### src/rtl/fetch_mem_arbiter_pkg.sv
// Shared types and constants for the fetch/data SRAM arbiter and its wait-state counter.
package fetch_mem_arbiter_pkg;

    localparam int unsigned CNT_W    = 4;
    localparam int unsigned WAIT_MIN = 1;
    localparam int unsigned WAIT_MAX = 15;

    typedef enum logic [2:0] {
        ST_IDLE,
        ST_MEM_ACC,
        ST_IF_ACC,
        ST_MEM_RESP,
        ST_IF_RESP
    } arb_state_e;

    // Counter preload for a given wait-state count, clamped to the legal range.
    function automatic logic [CNT_W-1:0] wait_load(input int unsigned wait_cycles);
        int unsigned w;
        w = wait_cycles;
        if (w < WAIT_MIN) w = WAIT_MIN;
        if (w > WAIT_MAX) w = WAIT_MAX;
        return CNT_W'(w - 1);
    endfunction

endpackage

### src/rtl/sram_wait_counter.sv
// Wait-state down-counter: load a preload value, decrement to zero, flag completion.
module sram_wait_counter
    import fetch_mem_arbiter_pkg::*;
(
    input  logic             clk,
    input  logic             rst,
    input  logic             load,
    input  logic [CNT_W-1:0] load_val,
    input  logic             dec,
    output logic             done_c
);

    logic [CNT_W-1:0] count_q;
    logic [CNT_W-1:0] count_d;

    // Load wins over decrement; the count saturates at zero.
    always_comb begin
        count_d = count_q;
        if (load) begin
            count_d = load_val;
        end else if (dec && (count_q != '0)) begin
            count_d = count_q - CNT_W'(1);
        end
    end

    always_ff @(posedge clk or posedge rst) begin
        if (rst) begin
            count_q <= '0;
        end else begin
            count_q <= count_d;
        end
    end

    assign done_c = (count_q == '0);

endmodule

### src/rtl/fetch_mem_arbiter.sv
// Arbitrates one single-port SRAM between instruction fetch and the MEM stage,
// inserting fixed wait states and producing the IF/pipeline freeze signals.
module fetch_mem_arbiter
    import fetch_mem_arbiter_pkg::*;
#(
    parameter int unsigned ADDR_W      = 32,
    parameter int unsigned DATA_W      = 32,
    parameter int unsigned WAIT_CYCLES = 3
) (
    input  logic              clk,
    input  logic              rst,
    input  logic              if_req,
    input  logic [ADDR_W-1:0] if_addr,
    input  logic              flush,
    output logic [DATA_W-1:0] if_rdata,
    output logic              if_valid,
    input  logic              mem_rd_en,
    input  logic              mem_wr_en,
    input  logic [ADDR_W-1:0] mem_addr,
    input  logic [DATA_W-1:0] mem_wdata,
    output logic [DATA_W-1:0] mem_rdata,
    output logic              mem_ready,
    output logic              sram_req,
    output logic              sram_we,
    output logic [ADDR_W-1:0] sram_addr,
    output logic [DATA_W-1:0] sram_wdata,
    input  logic [DATA_W-1:0] sram_rdata,
    output logic              freeze_if,
    output logic              freeze_pipe
);

    localparam logic [CNT_W-1:0] CNT_LOAD = wait_load(WAIT_CYCLES);

    arb_state_e        state_q, state_d;
    logic              abort_q, abort_d;
    logic              sram_req_q, sram_req_d;
    logic              sram_we_q, sram_we_d;
    logic [ADDR_W-1:0] sram_addr_q, sram_addr_d;
    logic [DATA_W-1:0] sram_wdata_q, sram_wdata_d;
    logic [DATA_W-1:0] if_rdata_q, if_rdata_d;
    logic              if_valid_q, if_valid_d;
    logic [DATA_W-1:0] mem_rdata_q, mem_rdata_d;
    logic              mem_ready_q, mem_ready_d;

    logic cnt_load;
    logic cnt_dec;
    logic cnt_done;
    logic mem_any;
    logic mem_pend;

    sram_wait_counter u_wait_cnt (
        .clk      (clk),
        .rst      (rst),
        .load     (cnt_load),
        .load_val (CNT_LOAD),
        .dec      (cnt_dec),
        .done_c   (cnt_done)
    );

    assign mem_any = mem_rd_en | mem_wr_en;

    // Next-state and registered-output logic; data side always wins in IDLE.
    always_comb begin
        state_d      = state_q;
        abort_d      = abort_q;
        sram_req_d   = 1'b0;
        sram_we_d    = 1'b0;
        sram_addr_d  = sram_addr_q;
        sram_wdata_d = sram_wdata_q;
        if_rdata_d   = if_rdata_q;
        if_valid_d   = 1'b0;
        mem_rdata_d  = mem_rdata_q;
        mem_ready_d  = 1'b0;
        cnt_load     = 1'b0;
        cnt_dec      = 1'b0;

        case (state_q)
            ST_IDLE: begin
                if (mem_any) begin
                    state_d     = ST_MEM_ACC;
                    cnt_load    = 1'b1;
                    sram_req_d  = 1'b1;
                    sram_we_d   = mem_wr_en;
                    sram_addr_d = mem_addr;
                    if (mem_wr_en) begin
                        sram_wdata_d = mem_wdata;
                    end
                end else if (if_req) begin
                    state_d     = ST_IF_ACC;
                    cnt_load    = 1'b1;
                    sram_req_d  = 1'b1;
                    sram_addr_d = if_addr;
                end
            end
            ST_MEM_ACC: begin
                cnt_dec = 1'b1;
                if (cnt_done) begin
                    state_d     = ST_MEM_RESP;
                    mem_ready_d = 1'b1;
                    if (!sram_we_q) begin
                        mem_rdata_d = sram_rdata;
                    end
                end else begin
                    sram_req_d = 1'b1;
                    sram_we_d  = sram_we_q;
                end
            end
            ST_IF_ACC: begin
                cnt_dec = 1'b1;
                // A flush in the final access cycle still kills the response.
                abort_d = abort_q | flush;
                if (cnt_done) begin
                    state_d    = ST_IF_RESP;
                    if_valid_d = !abort_d;
                    if (!abort_d) begin
                        if_rdata_d = sram_rdata;
                    end
                end else begin
                    sram_req_d = 1'b1;
                end
            end
            ST_MEM_RESP, ST_IF_RESP: begin
                state_d = ST_IDLE;
                abort_d = 1'b0;
            end
            default: begin
                state_d = ST_IDLE;
                abort_d = 1'b0;
            end
        endcase
    end

    always_ff @(posedge clk or posedge rst) begin
        if (rst) begin
            state_q      <= ST_IDLE;
            abort_q      <= 1'b0;
            sram_req_q   <= 1'b0;
            sram_we_q    <= 1'b0;
            sram_addr_q  <= '0;
            sram_wdata_q <= '0;
            if_rdata_q   <= '0;
            if_valid_q   <= 1'b0;
            mem_rdata_q  <= '0;
            mem_ready_q  <= 1'b0;
        end else begin
            state_q      <= state_d;
            abort_q      <= abort_d;
            sram_req_q   <= sram_req_d;
            sram_we_q    <= sram_we_d;
            sram_addr_q  <= sram_addr_d;
            sram_wdata_q <= sram_wdata_d;
            if_rdata_q   <= if_rdata_d;
            if_valid_q   <= if_valid_d;
            mem_rdata_q  <= mem_rdata_d;
            mem_ready_q  <= mem_ready_d;
        end
    end

    // Freezes follow the live requests; held low while reset is asserted.
    assign mem_pend    = !rst && mem_any && !mem_ready_q;
    assign freeze_pipe = mem_pend;
    assign freeze_if   = (!rst && if_req && !if_valid_q) || mem_pend;

    assign sram_req   = sram_req_q;
    assign sram_we    = sram_we_q;
    assign sram_addr  = sram_addr_q;
    assign sram_wdata = sram_wdata_q;
    assign if_rdata   = if_rdata_q;
    assign if_valid   = if_valid_q;
    assign mem_rdata  = mem_rdata_q;
    assign mem_ready  = mem_ready_q;

endmodule

### config.mk
export PLATFORM = ihp-sg13g2
export DESIGN_NAME = fetch_mem_arbiter
export DESIGN_NICKNAME = d
export VERILOG_FILES = /design/src/rtl/fetch_mem_arbiter_pkg.sv /design/src/rtl/sram_wait_counter.sv /design/src/rtl/fetch_mem_arbiter.sv
export SDC_FILE = /design/constraint.sdc
export NUM_CORES = 1
export LEC_CHECK = 0
export BUFFER_PORTS_ARGS = -buffer_cell sg13g2_buf_4
export CORE_MARGIN = 35
export CORE_UTILIZATION = 49
export CTS_CLUSTER_SIZE = 6
export DETAILED_ROUTE_END_ITERATION = 8
export PLACE_DENSITY = 0.82
export RECOVER_POWER = 50
export SETUP_SLACK_MARGIN = 0.15
export SLEW_MARGIN = 15
export SYNTH_ARGS = -nofsm -noshare
export SYNTH_HDL_FRONTEND = slang
export SYNTH_SLANG_ARGS = --single-unit
### constraint.sdc
create_clock -name clk -period 3.83 [get_ports clk]
set_input_delay 0.383 -clock clk [delete_from_list [all_inputs] [get_ports clk]]
set_output_delay 0.383 -clock clk [all_outputs]
set_load 0.1 [all_outputs]
# Word-level counts from Yosys, hierarchy flattened
# Cells that the tools add are included.
word_totals:
  register_bits: 140
  inputBits: 134
  output_inout_bits: 134
  wordCells: 66
op_classes:
  n_addsub: 1
  n_eq_ne: 5
  muxes: 23
  bitwise: 4
  reduce_logical: 22
ops:
  columns: ["operator", "n"]
  rows:
  - ["2-to-1 mux 32 bit", 2]
  - ["2-to-1 mux 3 bit", 4]
  - ["AND reduction 3 bit", 4]
  - ["2-to-1 mux 1 bit", 11]
  - ["one-hot mux 3 bit (3 select lines)", 1]
  - ["2-to-1 mux 4 bit", 2]
  - ["one-hot mux 1 bit (2 select lines)", 3]
  - ["logical AND 1 bit", 5]
  - ["zero test 1 bit", 4]
  - ["zero test 4 bit", 1]
  - ["!= test 2 bit, second input constant", 2]
  - ["nonzero test 2 bit", 2]
  - ["nonzero test 4 bit", 1]
  - ["OR reduction 2 bit", 2]
  - ["subtractor 4 x 1 -> 4 bit, second input constant", 1]
  - ["== test 3 x 1 -> 1 bit, second input constant", 1]
  - ["== test 3 x 2 -> 1 bit, second input constant", 1]
  - ["zero test 3 bit", 1]
  - ["!= test 3 bit, second input constant", 1]
  - ["NOT 1 bit", 2]
  - ["bitwise OR 1 bit", 2]
  - ["AND reduction 2 bit", 1]
  - ["logical OR 1 bit", 1]

# Longest topological paths before layout
# Gate-level depths: netlist of run 1.
depth:
  word_depth: 6
  mapped_depth: 6
  ltp_nobuf: 3

# Cells and area by module
# From an unflattened synthesis of run 1, not the netlist that was laid out.
hier_totals:
  hier_cells: 379
  area_unflattened_um2: 10703.1
modules_own_cells:
  columns: ["mod", "instances", "cells_per_inst", "area_each_um2"]
  rows:
  - ["fetch_mem_arbiter", 1, 352, 10287.6]
  - ["sram_wait_counter", 1, 27, 415.5]

# Worst setup path after synthesis of run 1
# Ideal clock, no wire load.
synth_path:
  path_type: "input port to output port"
  start: "in rst"
  end: "out freeze_if"
  t_arrival_ns: 3.050
  t_required_ns: 3.447
  path_slack_ns: 0.397
  path_stages: 2
  path_cell_list: "inv_1 -> and2_1"
synth_via:
  elab_chain_cells: 4
  word_cells_on_any_way: 6
  classes_between: "6 x reduce/logical"
synth_rtl:
  columns: ["item", "line_no", "rtl"]
  rows:
  - ["start: declaration", "fetch_mem_arbiter.sv:11", "input logic rst,"]
  - ["zero test 1 bit (no source line) *", null, null]
  - ["logical AND 1 bit, on equally long branches (2 in a row)", "fetch_mem_arbiter.sv:162, fetch_mem_arbiter.sv:160", null]
  - ["logical OR 1 bit *", "fetch_mem_arbiter.sv:162", "assign freeze_if = (!rst && if_req && !if_valid_q) || mem_pend;"]
  - ["end: declaration", "fetch_mem_arbiter.sv:28", "output logic freeze_if,"]
# Every way passes the cells marked *; elsewhere a longest branch is shown, timed or not.

# Worst setup path after layout of run 1
layout_path:
  start: "reg u_wait_cnt.count_q[0]"
  end: "reg if_rdata_q[16], in the netlist if_rdata[16]"
layout_via:
  elab_chain_cells: 2
layout_rtl:
  columns: ["item", "line_no", "rtl"]
  rows:
  - ["start: declaration", "sram_wait_counter.sv:13", "logic [CNT_W-1:0] count_q;"]
  - ["start signal: assignment", "sram_wait_counter.sv:30", "count_q <= count_d;"]
  - ["zero test 4 bit", "sram_wait_counter.sv:34", "assign done_c = (count_q == '0);"]
  - ["AND reduction 3 bit (no source line)", null, null]
  - ["end signal: assignment", "fetch_mem_arbiter.sv:152", "if_rdata_q <= if_rdata_d;"]
  - ["end: declaration", "fetch_mem_arbiter.sv:40", "logic [DATA_W-1:0] if_rdata_q, if_rdata_d;"]
# Every way passes these cells.
# A chain may end at the register's enable or synchronous reset.

==> impl_metrics.py, run 1 <==
metrics = {
    "outcome": {
        "status": "finished, violations left",
        "violations": "max-fanout violations",
    },
    "synth": {
        "ys_types": 26,
        "yosys-top-cells-count": "mux2_1 (164), dfrbpq_1 (140), buf_2 (9)",
        "ys.flop_type": "dfrbpq_1",
        "synth_warnings": 1,
        "synth_simple_gate_area_share_pct": 2.76,
        "synth_most_common_cell": "mux2_1",
        "synth-compound-area-share_pct": 0.953,
        "seq_area_frac_synth_pct": 64.3,
        "yosys-top-cells-area": "dfrbpq_1 (64%), mux2_1 (28%), buf_16 (1.3%)",
        "synth_comb_area_leader": "multiplexers",
        "syn_area_per_cell_um2": 28.3,
        "synthXorXnorAreaFrac_pct": 0.136,
        "syn_inst": 377,
        "postSynthNetCount": 511,
        "yosysTopAreaCellShare_pct": 64.3,
        "syn_area_um2": 10700,
        "synth_mux_area_share_pct": 27.9,
        "yosysTopAreaCell": "dfrbpq_1",
        "synth_seq_cells": 140,
    },
    "drt": {
        "route.antenna.remaining_nets": 0,
        "drtPass1Iterations": 4,
        "drt_iter0_drc": 232,
        "via_count": 4231,
        "drt_wl_total_mm": 29.9,
        "detail_route.vias_per_cell": 5.83,
        "drc": 0,
        "routedWlPerCell_um": 41.1,
    },
    "timing": {
        "final_hold_viol_count": 0,
        "max_slew_margin_pct": 76.2,
        "worst_slack_ns": 1.62,
        "finalClockSkew_ns": 0.00554,
        "max_freq_mhz": 453,
        "period_share_pct": 57.7,
        "finalSetupViolations": 0,
        "rsz0062_at_grt": "false",
        "layout_min_cycle_time_ns": 2.21,
        "worstMarginPinSlew_ns": 0.596,
        "fin_tns_setup_ns": 0,
        "drv_fanout": 1,
        "slew_violations": 0,
    },
    "clocking": {
        "hold_buffers": 0,
        "numCtsBuffers": 49,
        "clkSinkCount": 140,
        "post_cts_resized": 0,
        "clkLatencyLatePin_ns": 0.36,
        "clk_pin_slew_worst_paths_ns": 0.03,
        "clock_tree.root_cell": "buf_8",
        "postCtsSetupBuffers": 0,
        "cts_buffer_depth": 3,
        "ctsHtreeMaxLevel": 5,
        "cts_tree": "built",
    },
    "floorplanning": {
        "tapCellCount": 0,
        "ioPinCount": 268,
        "coreArea_um2": 21200,
        "fp.dieArea_um2": 47300,
        "start_util_pct": 50.4,
        "die_h_um": 218,
        "row_count": 38,
        "die_x_um": 218,
    },
    "grt": {
        "track_usage_pct": 8.19,
        "grt_max_degree": 17,
        "use_metal3_pct": 14.1,
        "grt_pass1_vias": 4789,
        "grt_busiest_layer": "Metal2",
        "grt_overflow": 0,
        "grt_util_metal2_pct": 19.1,
        "grt_use_metal4_pct": 0,
        "grt_pass1_wl_mm": 41.7,
        "grt_antenna_before_repair": 0,
    },
    "finish": {
        "area_growth_pct": 42.7,
        "fin_cells": 726,
        "post-route-util_pct": 71.9,
        "num_antenna_cells": 0,
        "num-nets-final": 850,
        "layout-drive-gt1-share_pct": 27.7,
    },
    "worst_setup_path": {
        "critPathKind": "register to register",
        "crit_start": "u_wait_cnt.count_q[0]$_DFFE_PP0P_",
        "rr_startpoint": "u_wait_cnt.count_q[0]$_DFFE_PP0P_",
        "end_kind": "register",
        "path_max_fanout": 8,
        "start_kind": "register",
        "arrival_ns": 2.44,
        "critPathRequiredTime_ns": 4.06,
    },
    "power": {
        "p_total_w": 0.00842,
        "cellLeakagePower_nw": 524,
        "ir_drop_mv": 4.11,
        "p_per_area_nw_per_um2": 553,
    },
    "place": {
        "dp_cells": 665,
        "portBuffers": 267,
        "dp_slack_ns": 1.95,
        "post-dp-hpwl_mm": 24.5,
        "gp_congestion": 0.632,
    },
    "flow_run": {
        "maxCapViolCount": 0,
    },
    "hold_path": {
        "min-delay-path-class": "primary input to register",
        "min_from": "mem_wdata[0]",
    },
}
==> placed cells by master, fill, tap and decap left out <==
| cell type | count |
|---|---|
| a21oi_1 | 6 |
| a221oi_1 | 2 |
| and2_1 | 1 |
| and3_1 | 2 |
| buf_1 | 160 |
| buf_16 | 16 |
| buf_4 | 152 |
| buf_8 | 33 |
| dfrbpq_1 | 140 |
| dlygate4sd2_1 | 1 |
| inv_1 | 19 |
| mux2_1 | 164 |
| nand2_1 | 3 |
| nand2b_1 | 1 |
| nand3_1 | 1 |
| nand4_1 | 2 |
| nor2_1 | 7 |
| nor2b_1 | 3 |
| nor3_1 | 5 |
| nor4_1 | 2 |
| o21ai_1 | 2 |
| or2_1 | 1 |
| or3_1 | 2 |
| xnor2_1 | 1 |
==> metrics by stage <==
step                      instance area (um2)  hold slack (ns)
after global routing                    15200            0.187
after global placement                  14500            0.272
after floorplan                         10700            0.262
after CTS                               16100            0.193
after detailed placement                14500            0.288
final                                   15200            0.213
==> kinds of logic after synthesis <==
logic type / after synthesis
muxes: 164
buffers and inverters: 32
AOI/OAI and AO/OA: 10
DFF: 140
xor gates and xnor gates: 1
and+or+nand+nor: 30
==> critical path, cell delays in order, from the launching register on <==
cell and delay, ns:
dfrbpq_1 0.22, nor4_1 0.52, nand4_1 0.62, buf_1 0.28
buf_1 0.22, mux2_1 0.21
==> routing by layer <==
layer	wire (um)	up-vias	share of wire [%]
Metal1	-	2147	-
Metal2	15100	2031	51
Metal3	14300	53	48
Metal4	403	0	1.3
Metal5	0	-	0
==> report_power, final <==
group	switching (W)	total [W]	internal [W]
Clock	0.000524	0.00177	0.00125
Sequential	0.000238	0.00312	0.00288
Combinational	0.00270	0.00353	0.000823
Total	0.00346	0.00842	0.00495
==> sequential cells by signal, indices dropped and copies added, names as in the netlist <==
register            count
sram_req                1
sram_addr              32
mem_ready               1
abort_q                 1
if_valid                1
mem_rdata              32
state_q                 3
sram_we                 1
if_rdata               32
sram_wdata             32
u_wait_cnt.count_q      4
==> final timing paths <==
| check | endpoint | slack, ns | depth (start not counted) |
|---|---|---|---|
| min in group asynchronous | if_rdata[25]$_DFFE_PP0P_ | 0.58 | 3 |
| min | sram_wdata[0]$_DFFE_PP0P_ | 0.21 | 2 |
| max in group asynchronous | mem_rdata[9]$_DFFE_PP0P_ | 2.28 | 7 |
| max reg2reg | if_rdata[16]$_DFFE_PP0P_ | 1.62 | 5 |
| min reg2reg | abort_q$_DFFE_PP0N_ | 0.29 | 2 |
| max | if_rdata[16]$_DFFE_PP0P_ | 1.62 | 5 |
==> cell type report <==
| class | instances | area (um2) |
|---|---|---|
| sequential | 140 | 6860 |
| fill | 862 | 5950 |
| timing repair buffer | 313 | 3380 |
| multi-input combinational | 205 | 3370 |
| clock buffer | 49 | 1500 |
| clock inverter | 12 | 65.3 |
| inverter | 7 | 38.1 |
(Power assumes the default switching activity.)
==> run 2: changes to the inputs <==
- CORE_UTILIZATION: 49 -> 44
- PLACE_DENSITY: 0.82 -> 0.78
- clock period: 3.83 -> 2 ns (I/O delays scaled with it)
==> run 2 against run 1 <==
Effect of this change: the flow still finishes with violations (max-fanout violations); sequential share of layout area is 1.5 points lower; first-iteration DRC count shrank 44%; cell count grew 1.5%; worst hold slack worse by 0.18 ns; die area grew 7.6%; maximum frequency is 37% higher; power is 96% higher; via count decreased by 0.47%; sequential power is 92% higher.
==> impl_metrics.py, run 2 (synthesis gave the netlist of run 1 again) <==
metrics = {
    "outcome": {
        "status": "finished, violations left",
        "violations": "max-fanout violations",
    },
    "drt": {
        "routedWlPerCell_um": 40.5,
        "drt_iter0_drc": 130,
        "drc": 0,
        "drt_wl_total_mm": 29.8,
        "metal2_length_mm": 15.2,
        "drtPass1Iterations": 4,
        "metal3_length_mm": 14.5,
        "metal4WireLength_um": 156,
        "via_count": 4211,
        "detail_route.vias_per_cell": 5.71,
        "route.antenna.remaining_nets": 0,
    },
    "place": {
        "portBuffers": 267,
        "gp_congestion": 0.605,
        "post-dp-hpwl_mm": 25.0,
    },
    "worst_setup_path": {
        "r2r-end": "mem_rdata[23]$_DFFE_PP0P_",
        "critPathRequiredTime_ns": 2.24,
        "reg2reg_slack_ns": 0.39,
        "critPathKind": "register to register",
        "path_max_fanout": 8,
        "start_kind": "register",
        "arrival_ns": 1.86,
        "end_kind": "register",
        "rr_startpoint": "u_wait_cnt.count_q[1]$_DFFE_PP0P_",
        "ff2ff_path_depth": 4,
    },
    "timing": {
        "finalClockSkew_ns": 0.00585,
        "slew_violations": 0,
        "final_hold_viol_count": 0,
        "worstMarginPinSlew_ns": 0.468,
        "max_freq_mhz": 619,
        "finalSetupViolations": 0,
        "max_slew_margin_pct": 81.3,
        "drv_fanout": 1,
        "rsz0062_at_grt": "false",
        "fin_tns_setup_ns": 0,
        "layout_min_cycle_time_ns": 1.61,
        "period_share_pct": 80.7,
    },
    "finish": {
        "num_antenna_cells": 0,
        "area_growth_pct": 47.5,
        "layout-drive-gt1-share_pct": 34.9,
        "num-nets-final": 861,
        "layout_common_cells": "buf_4 (203), mux2_1 (164), dfrbpq_1 (140), buf_1 (114), buf_8 (34)",
        "fill_cells": 1032,
        "final_common_cell": "buf_4",
    },
    "power": {
        "combPwrFrac_pct": 43.1,
        "clkPwrFrac_pct": 20.5,
        "p_switching_w": 0.00665,
        "p_total_w": 0.0165,
        "p_int_w": 0.00984,
        "p_per_area_nw_per_um2": 1050,
        "seqPwrFrac_pct": 36.4,
        "ir_drop_mv": 11.4,
        "cellLeakagePower_nw": 650,
        "p_sw_share_pct": 40.3,
    },
    "grt": {
        "grt_pass1_vias": 4880,
        "grt_max_degree": 17,
        "grt_overflow": 0,
        "track_usage_pct": 7.64,
        "grt_antenna_before_repair": 0,
        "grt_pass1_wl_mm": 42.3,
    },
    "floorplanning": {
        "die_x_um": 226,
        "start_util_pct": 45.4,
        "ioPinCount": 268,
        "fp.dieArea_um2": 50900,
        "die_h_um": 226,
        "tapCellCount": 0,
        "row_count": 40,
        "coreArea_um2": 23500,
    },
    "hold_path": {
        "whs_path_depth": 2,
        "min_to": "sram_wdata[6]$_DFFE_PP0P_",
        "min_from": "mem_wdata[6]",
        "min-delay-path-class": "primary input to register",
    },
    "clocking": {
        "clk_pin_slew_worst_paths_ns": 0.02,
        "cts_tree": "built",
        "ctsHtreeMaxLevel": 5,
        "cts_buffer_depth": 3,
        "clkSinkCount": 140,
        "clock_tree.root_cell": "buf_8",
        "clkLatencyLatePin_ns": 0.37,
        "numCtsBuffers": 49,
    },
    "flow_run": {
        "maxCapViolCount": 0,
    },
}
==> run 2: cell types whose count changed in the layout (fill, tap and decap cells not counted) <==
cell           change
buf_1             -46
buf_2              +2
buf_4             +51
buf_8              +1
dlygate4sd3_1      +3
nor3_1             -1
nor3_2             +1
nor4_1             -1
nor4_2             +1
==> run 2: worst max path at each step <==
stage                                       from                   endpoint  cells past startpoint
6_report       u_wait_cnt.count_q[1]$_DFFE_PP0P_  mem_rdata[23]$_DFFE_PP0P_                      4
3_3_place_gp   u_wait_cnt.count_q[1]$_DFFE_PP0P_  mem_rdata[20]$_DFFE_PP0P_                      4
4_1_cts        u_wait_cnt.count_q[1]$_DFFE_PP0P_  mem_rdata[23]$_DFFE_PP0P_                      4
5_1_grt        u_wait_cnt.count_q[1]$_DFFE_PP0P_  mem_rdata[23]$_DFFE_PP0P_                      4
2_1_floorplan                          mem_wr_en                freeze_pipe                      4
3_5_place_dp   u_wait_cnt.count_q[1]$_DFFE_PP0P_  mem_rdata[18]$_DFFE_PP0P_                      4
==> run 2: power groups by stage <==
stage / sequential (W) / clock [W] / combinational (W)
after floorplan: 0.00992 / 0 / 0.00146
after global placement: 0.00602 / 0 / 0.00746
after detailed placement: 0.00605 / 0 / 0.00753
after CTS: 0.00605 / 0.00341 / 0.00755
after global routing: 0.00611 / 0.00356 / 0.00735
final: 0.00600 / 0.00338 / 0.00710
==> run 2: what timing repair did <==
action / CTS / global route
hold buffers: 0 / 3
hold endpoints to repair: 0 / 3
setup buffers: 0 / 0
resized for setup: 0 / 0
==> run 2: area by class of cell <==
class,instances,area [um2],share of cell area [%]
Inverter,7,38.1,0.242
Multi-Input combinational cell,205,3390,21.5
Timing Repair Buffer,324,3880,24.7
Clock buffer,49,1500,9.56
Clock inverter,12,65.3,0.415
Sequential cell,140,6860,43.6
==> run 2: metal layers <==
metal	vias up	part of all wire [%]	track usage (%)
Metal5	-	0	0
Metal4	0	0.52	0.0753
Metal3	26	49	13.4
Metal2	2005	51	17.5
Metal1	2180	-	-
==> run 2: per-stage QoR <==
stage	cell area [um2]	hold WS, ns	setup WS [ns]	utilization [%]	cells
after global routing	15700	0.000139	0.300	66.9	737
after detailed placement	14600	0.291	0.403	62.0	673
after floorplan	10700	0.262	0.289	-	377
after CTS	16200	0.00353	0.401	68.7	734
final	15700	0.0280	0.386	66.9	737
after global placement	14600	0.272	0.525	62.0	673
==> run 2: worst max-delay path, cell delays in order (launching register included) <==
cell      delay (ns)
dfrbpq_1        0.22
nor4_2          0.34
nand4_1         0.47
buf_1           0.28
mux2_1          0.19
==> run 3: changes to the inputs <==
- ABC_AREA: unset -> 1
- CORE_UTILIZATION: 44 -> 45
- clock period: 2 -> 1.3 ns (I/O delays scaled with it)
==> run 3 against run 2 <==
Effect of this change: area after synthesis rose by 5.6%; the run still ends with max-fanout violations unresolved; maximum frequency increased by 40%; core utilization up 8.0 points; clock skew is 0.0074 ns higher.
==> impl_metrics.py, run 3 <==
metrics = {
    "worst_setup_path": {
        "path_cells": "inv_1 -> nand3_1 -> nor2b_1 -> nand2_2 -> buf_4 -> buf_2 -> o21ai_1",
        "crit_buf_inv": 3,
        "cp_slowest_stage_delay_ns": 0.21,
        "r2r-end": "if_rdata[17]$_DFFE_PP0P_",
        "critPathKind": "register to register",
        "arrival_ns": 1.38,
        "reg2reg_slack_ns": 0.15,
        "path_max_fanout": 8,
        "rr_startpoint": "state_q[0]$_DFFE_PP0P_",
        "end_kind": "register",
        "crit_slowest_cell": "dfrbpq_1",
        "start_kind": "register",
        "ff2ff_path_depth": 7,
        "crit_family": "simple AND/OR/NAND/NOR gates",
        "critPathRequiredTime_ns": 1.53,
    },
    "timing": {
        "drv_fanout": 1,
        "slew_violations": 0,
        "finalSetupViolations": 0,
        "finalClockSkew_ns": 0.0133,
        "layout_min_cycle_time_ns": 1.15,
        "worst_slack_ns": 0.151,
        "worstMarginPinSlew_ns": 0.473,
        "period_share_pct": 88.4,
        "fin_tns_setup_ns": 0,
        "max_freq_mhz": 870,
        "holdWs_ns": 0.0135,
        "final_hold_viol_count": 0,
        "rsz0062_at_grt": "true",
        "max_slew_margin_pct": 81.1,
    },
    "drt": {
        "detail_route.vias_per_cell": 5.27,
        "drc": 0,
        "drtPass1Iterations": 4,
        "drt_iter0_drc": 289,
        "metal4WireLength_um": 559,
        "via_count": 5832,
        "routedWlPerCell_um": 31.5,
        "metal3_length_mm": 15.8,
        "route.antenna.remaining_nets": 0,
        "metal2_length_mm": 18.4,
        "drt_wl_total_mm": 34.8,
    },
    "outcome": {
        "violations": "max-fanout violations",
        "status": "finished, violations left",
    },
    "place": {
        "post-dp-hpwl_mm": 26.6,
        "dp_cells": 940,
        "portBuffers": 267,
        "dp_slack_ns": 0.138,
        "gp_congestion": 0.607,
    },
    "finish": {
        "fin_cells": 1107,
        "num-nets-final": 1231,
        "area_growth_pct": 62.8,
        "layout_common_cells": "buf_4 (212), dfrbpq_1 (137), buf_1 (131), dlygate4sd3_1 (92), inv_1 (87)",
        "final_common_cell": "buf_4",
        "num_antenna_cells": 0,
        "layout-drive-gt1-share_pct": 32.5,
    },
    "floorplanning": {
        "die_h_um": 228,
        "ioPinCount": 268,
        "row_count": 41,
        "fp.dieArea_um2": 52100,
        "die_x_um": 228,
        "start_util_pct": 46.0,
        "coreArea_um2": 24500,
        "tapCellCount": 0,
    },
    "hold_path": {
        "min-delay-path-class": "primary input to register",
        "min_to": "sram_addr[4]$_DFFE_PP0P_",
        "whs_path_depth": 3,
        "min_from": "if_addr[4]",
    },
    "synth": {
        "postSynthNetCount": 755,
        "ys.flop_type": "dfrbpq_1",
        "synth_seq_cells": 140,
        "synth_most_common_cell": "dfrbpq_1",
        "seq_area_frac_synth_pct": 60.9,
        "syn_area_per_cell_um2": 18.1,
        "syn_inst": 621,
        "yosys-top-cells-count": "dfrbpq_1 (140), nand2_1 (83), inv_1 (74), o21ai_1 (65), nand2_2 (64)",
        "yosysTopAreaCellShare_pct": 60.9,
        "yosys-top-cells-area": "dfrbpq_1 (61%), nand2_2 (6.2%), nand2_1 (5.3%)",
        "synth_warnings": 1,
        "yosysTopAreaCell": "dfrbpq_1",
        "ys_types": 23,
        "syn_area_um2": 11300,
    },
    "power": {
        "ir_drop_mv": 16.9,
        "cellLeakagePower_nw": 585,
        "p_per_area_nw_per_um2": 1440,
        "p_total_w": 0.0264,
    },
    "clocking": {
        "ctsHtreeMaxLevel": 5,
        "cts_buffer_depth": 3,
        "clk_pin_slew_worst_paths_ns": 0.03,
        "cts_tree": "built",
        "clkSinkCount": 140,
        "clock_tree.root_cell": "buf_8",
        "numCtsBuffers": 49,
        "clkLatencyLatePin_ns": 0.37,
    },
    "grt": {
        "grt_antenna_before_repair": 0,
        "track_usage_pct": 8.66,
        "grt_pass1_wl_mm": 49.3,
        "grt_max_degree": 17,
        "grt_pass1_vias": 6211,
        "grt_overflow": 0,
    },
    "flow_run": {
        "maxCapViolCount": 0,
    },
}
run 3: through the flow:
| step | instance area, um2 | utilization (%) |
|---|---|---|
| CTS | 18600 | 75.8 |
| detailed placement | 15500 | 63.2 |
| global placement | 15500 | 63.2 |
| global route | 18300 | 74.9 |
| floorplan | 11300 | - |
| finish | 18300 | 74.9 |
run 3: layout make-up:
class | count | area, um2
clock buffer | 49 | 1500
clock inverter | 12 | 65.3
fill | 994 | 6140
inverter | 75 | 408
multi-input combinational | 369 | 3570
sequential | 140 | 6860
timing repair buffer | 462 | 5930
run 3: worst max path at each step:
| stage | start | endpoint | slack, ns | depth (start not counted) |
|---|---|---|---|---|
| finish | state_q[0]$_DFFE_PP0P_ | if_rdata[17]$_DFFE_PP0P_ | 0.15 | 7 |
| global route | u_wait_cnt.count_q[0]$_DFFE_PP0P_ | mem_rdata[23]$_DFFE_PP0P_ | 0.04 | 8 |
| CTS | u_wait_cnt.count_q[0]$_DFFE_PP0P_ | mem_rdata[23]$_DFFE_PP0P_ | 0.16 | 7 |
| detailed placement | u_wait_cnt.count_q[0]$_DFFE_PP0P_ | mem_rdata[26]$_DFFE_PP0P_ | 0.14 | 7 |
| global placement | u_wait_cnt.count_q[0]$_DFFE_PP0P_ | mem_rdata[24]$_DFFE_PP0P_ | 0.18 | 7 |
| floorplan | mem_ready$_DFF_PP0_ | freeze_if | -0.09 | 2 |
run 3: per-layer routing:
metal	global-route usage [%]	part of all wire, %	vias to the layer above
Metal5	0	0	-
Metal4	0	1.6	0
Metal3	14.2	45	103
Metal2	21.1	53	2663
Metal1	-	-	3066
run 3: what timing repair did:
action | CTS | global route
pin swaps | 1 | 9
gates resized for setup | 4 | 26
gates cloned | 0 | 0
hold buffers | 92 | 0
endpoints found under the setup margin | 12 | 85
setup buffers | 1 | 13
hold endpoints to repair | 122 | 0
run 3: kinds of logic after synthesis:
logic type	share of synthesized area, %
AO/OA/AOI/OAI	8.06
XOR/XNOR	0.258
buffers and inverters	7.52
flip-flops	60.9
multiplexers	5.16
AND/OR/NAND/NOR	18.1
run 3: worst reg2reg max path, stage by stage, from the launching register on:
cell      delay, ns
dfrbpq_1       0.21
inv_1          0.09
nand3_1        0.10
nor2b_1        0.10
nand2_2        0.14
buf_4          0.13
buf_2          0.12
o21ai_1        0.12
run 3: power breakdown:
group	total (W)	internal, W	switching [W]
Clock	0.00523	0.00367	0.00156
Sequential	0.00936	0.00860	0.000767
Combinational	0.0118	0.00301	0.00879
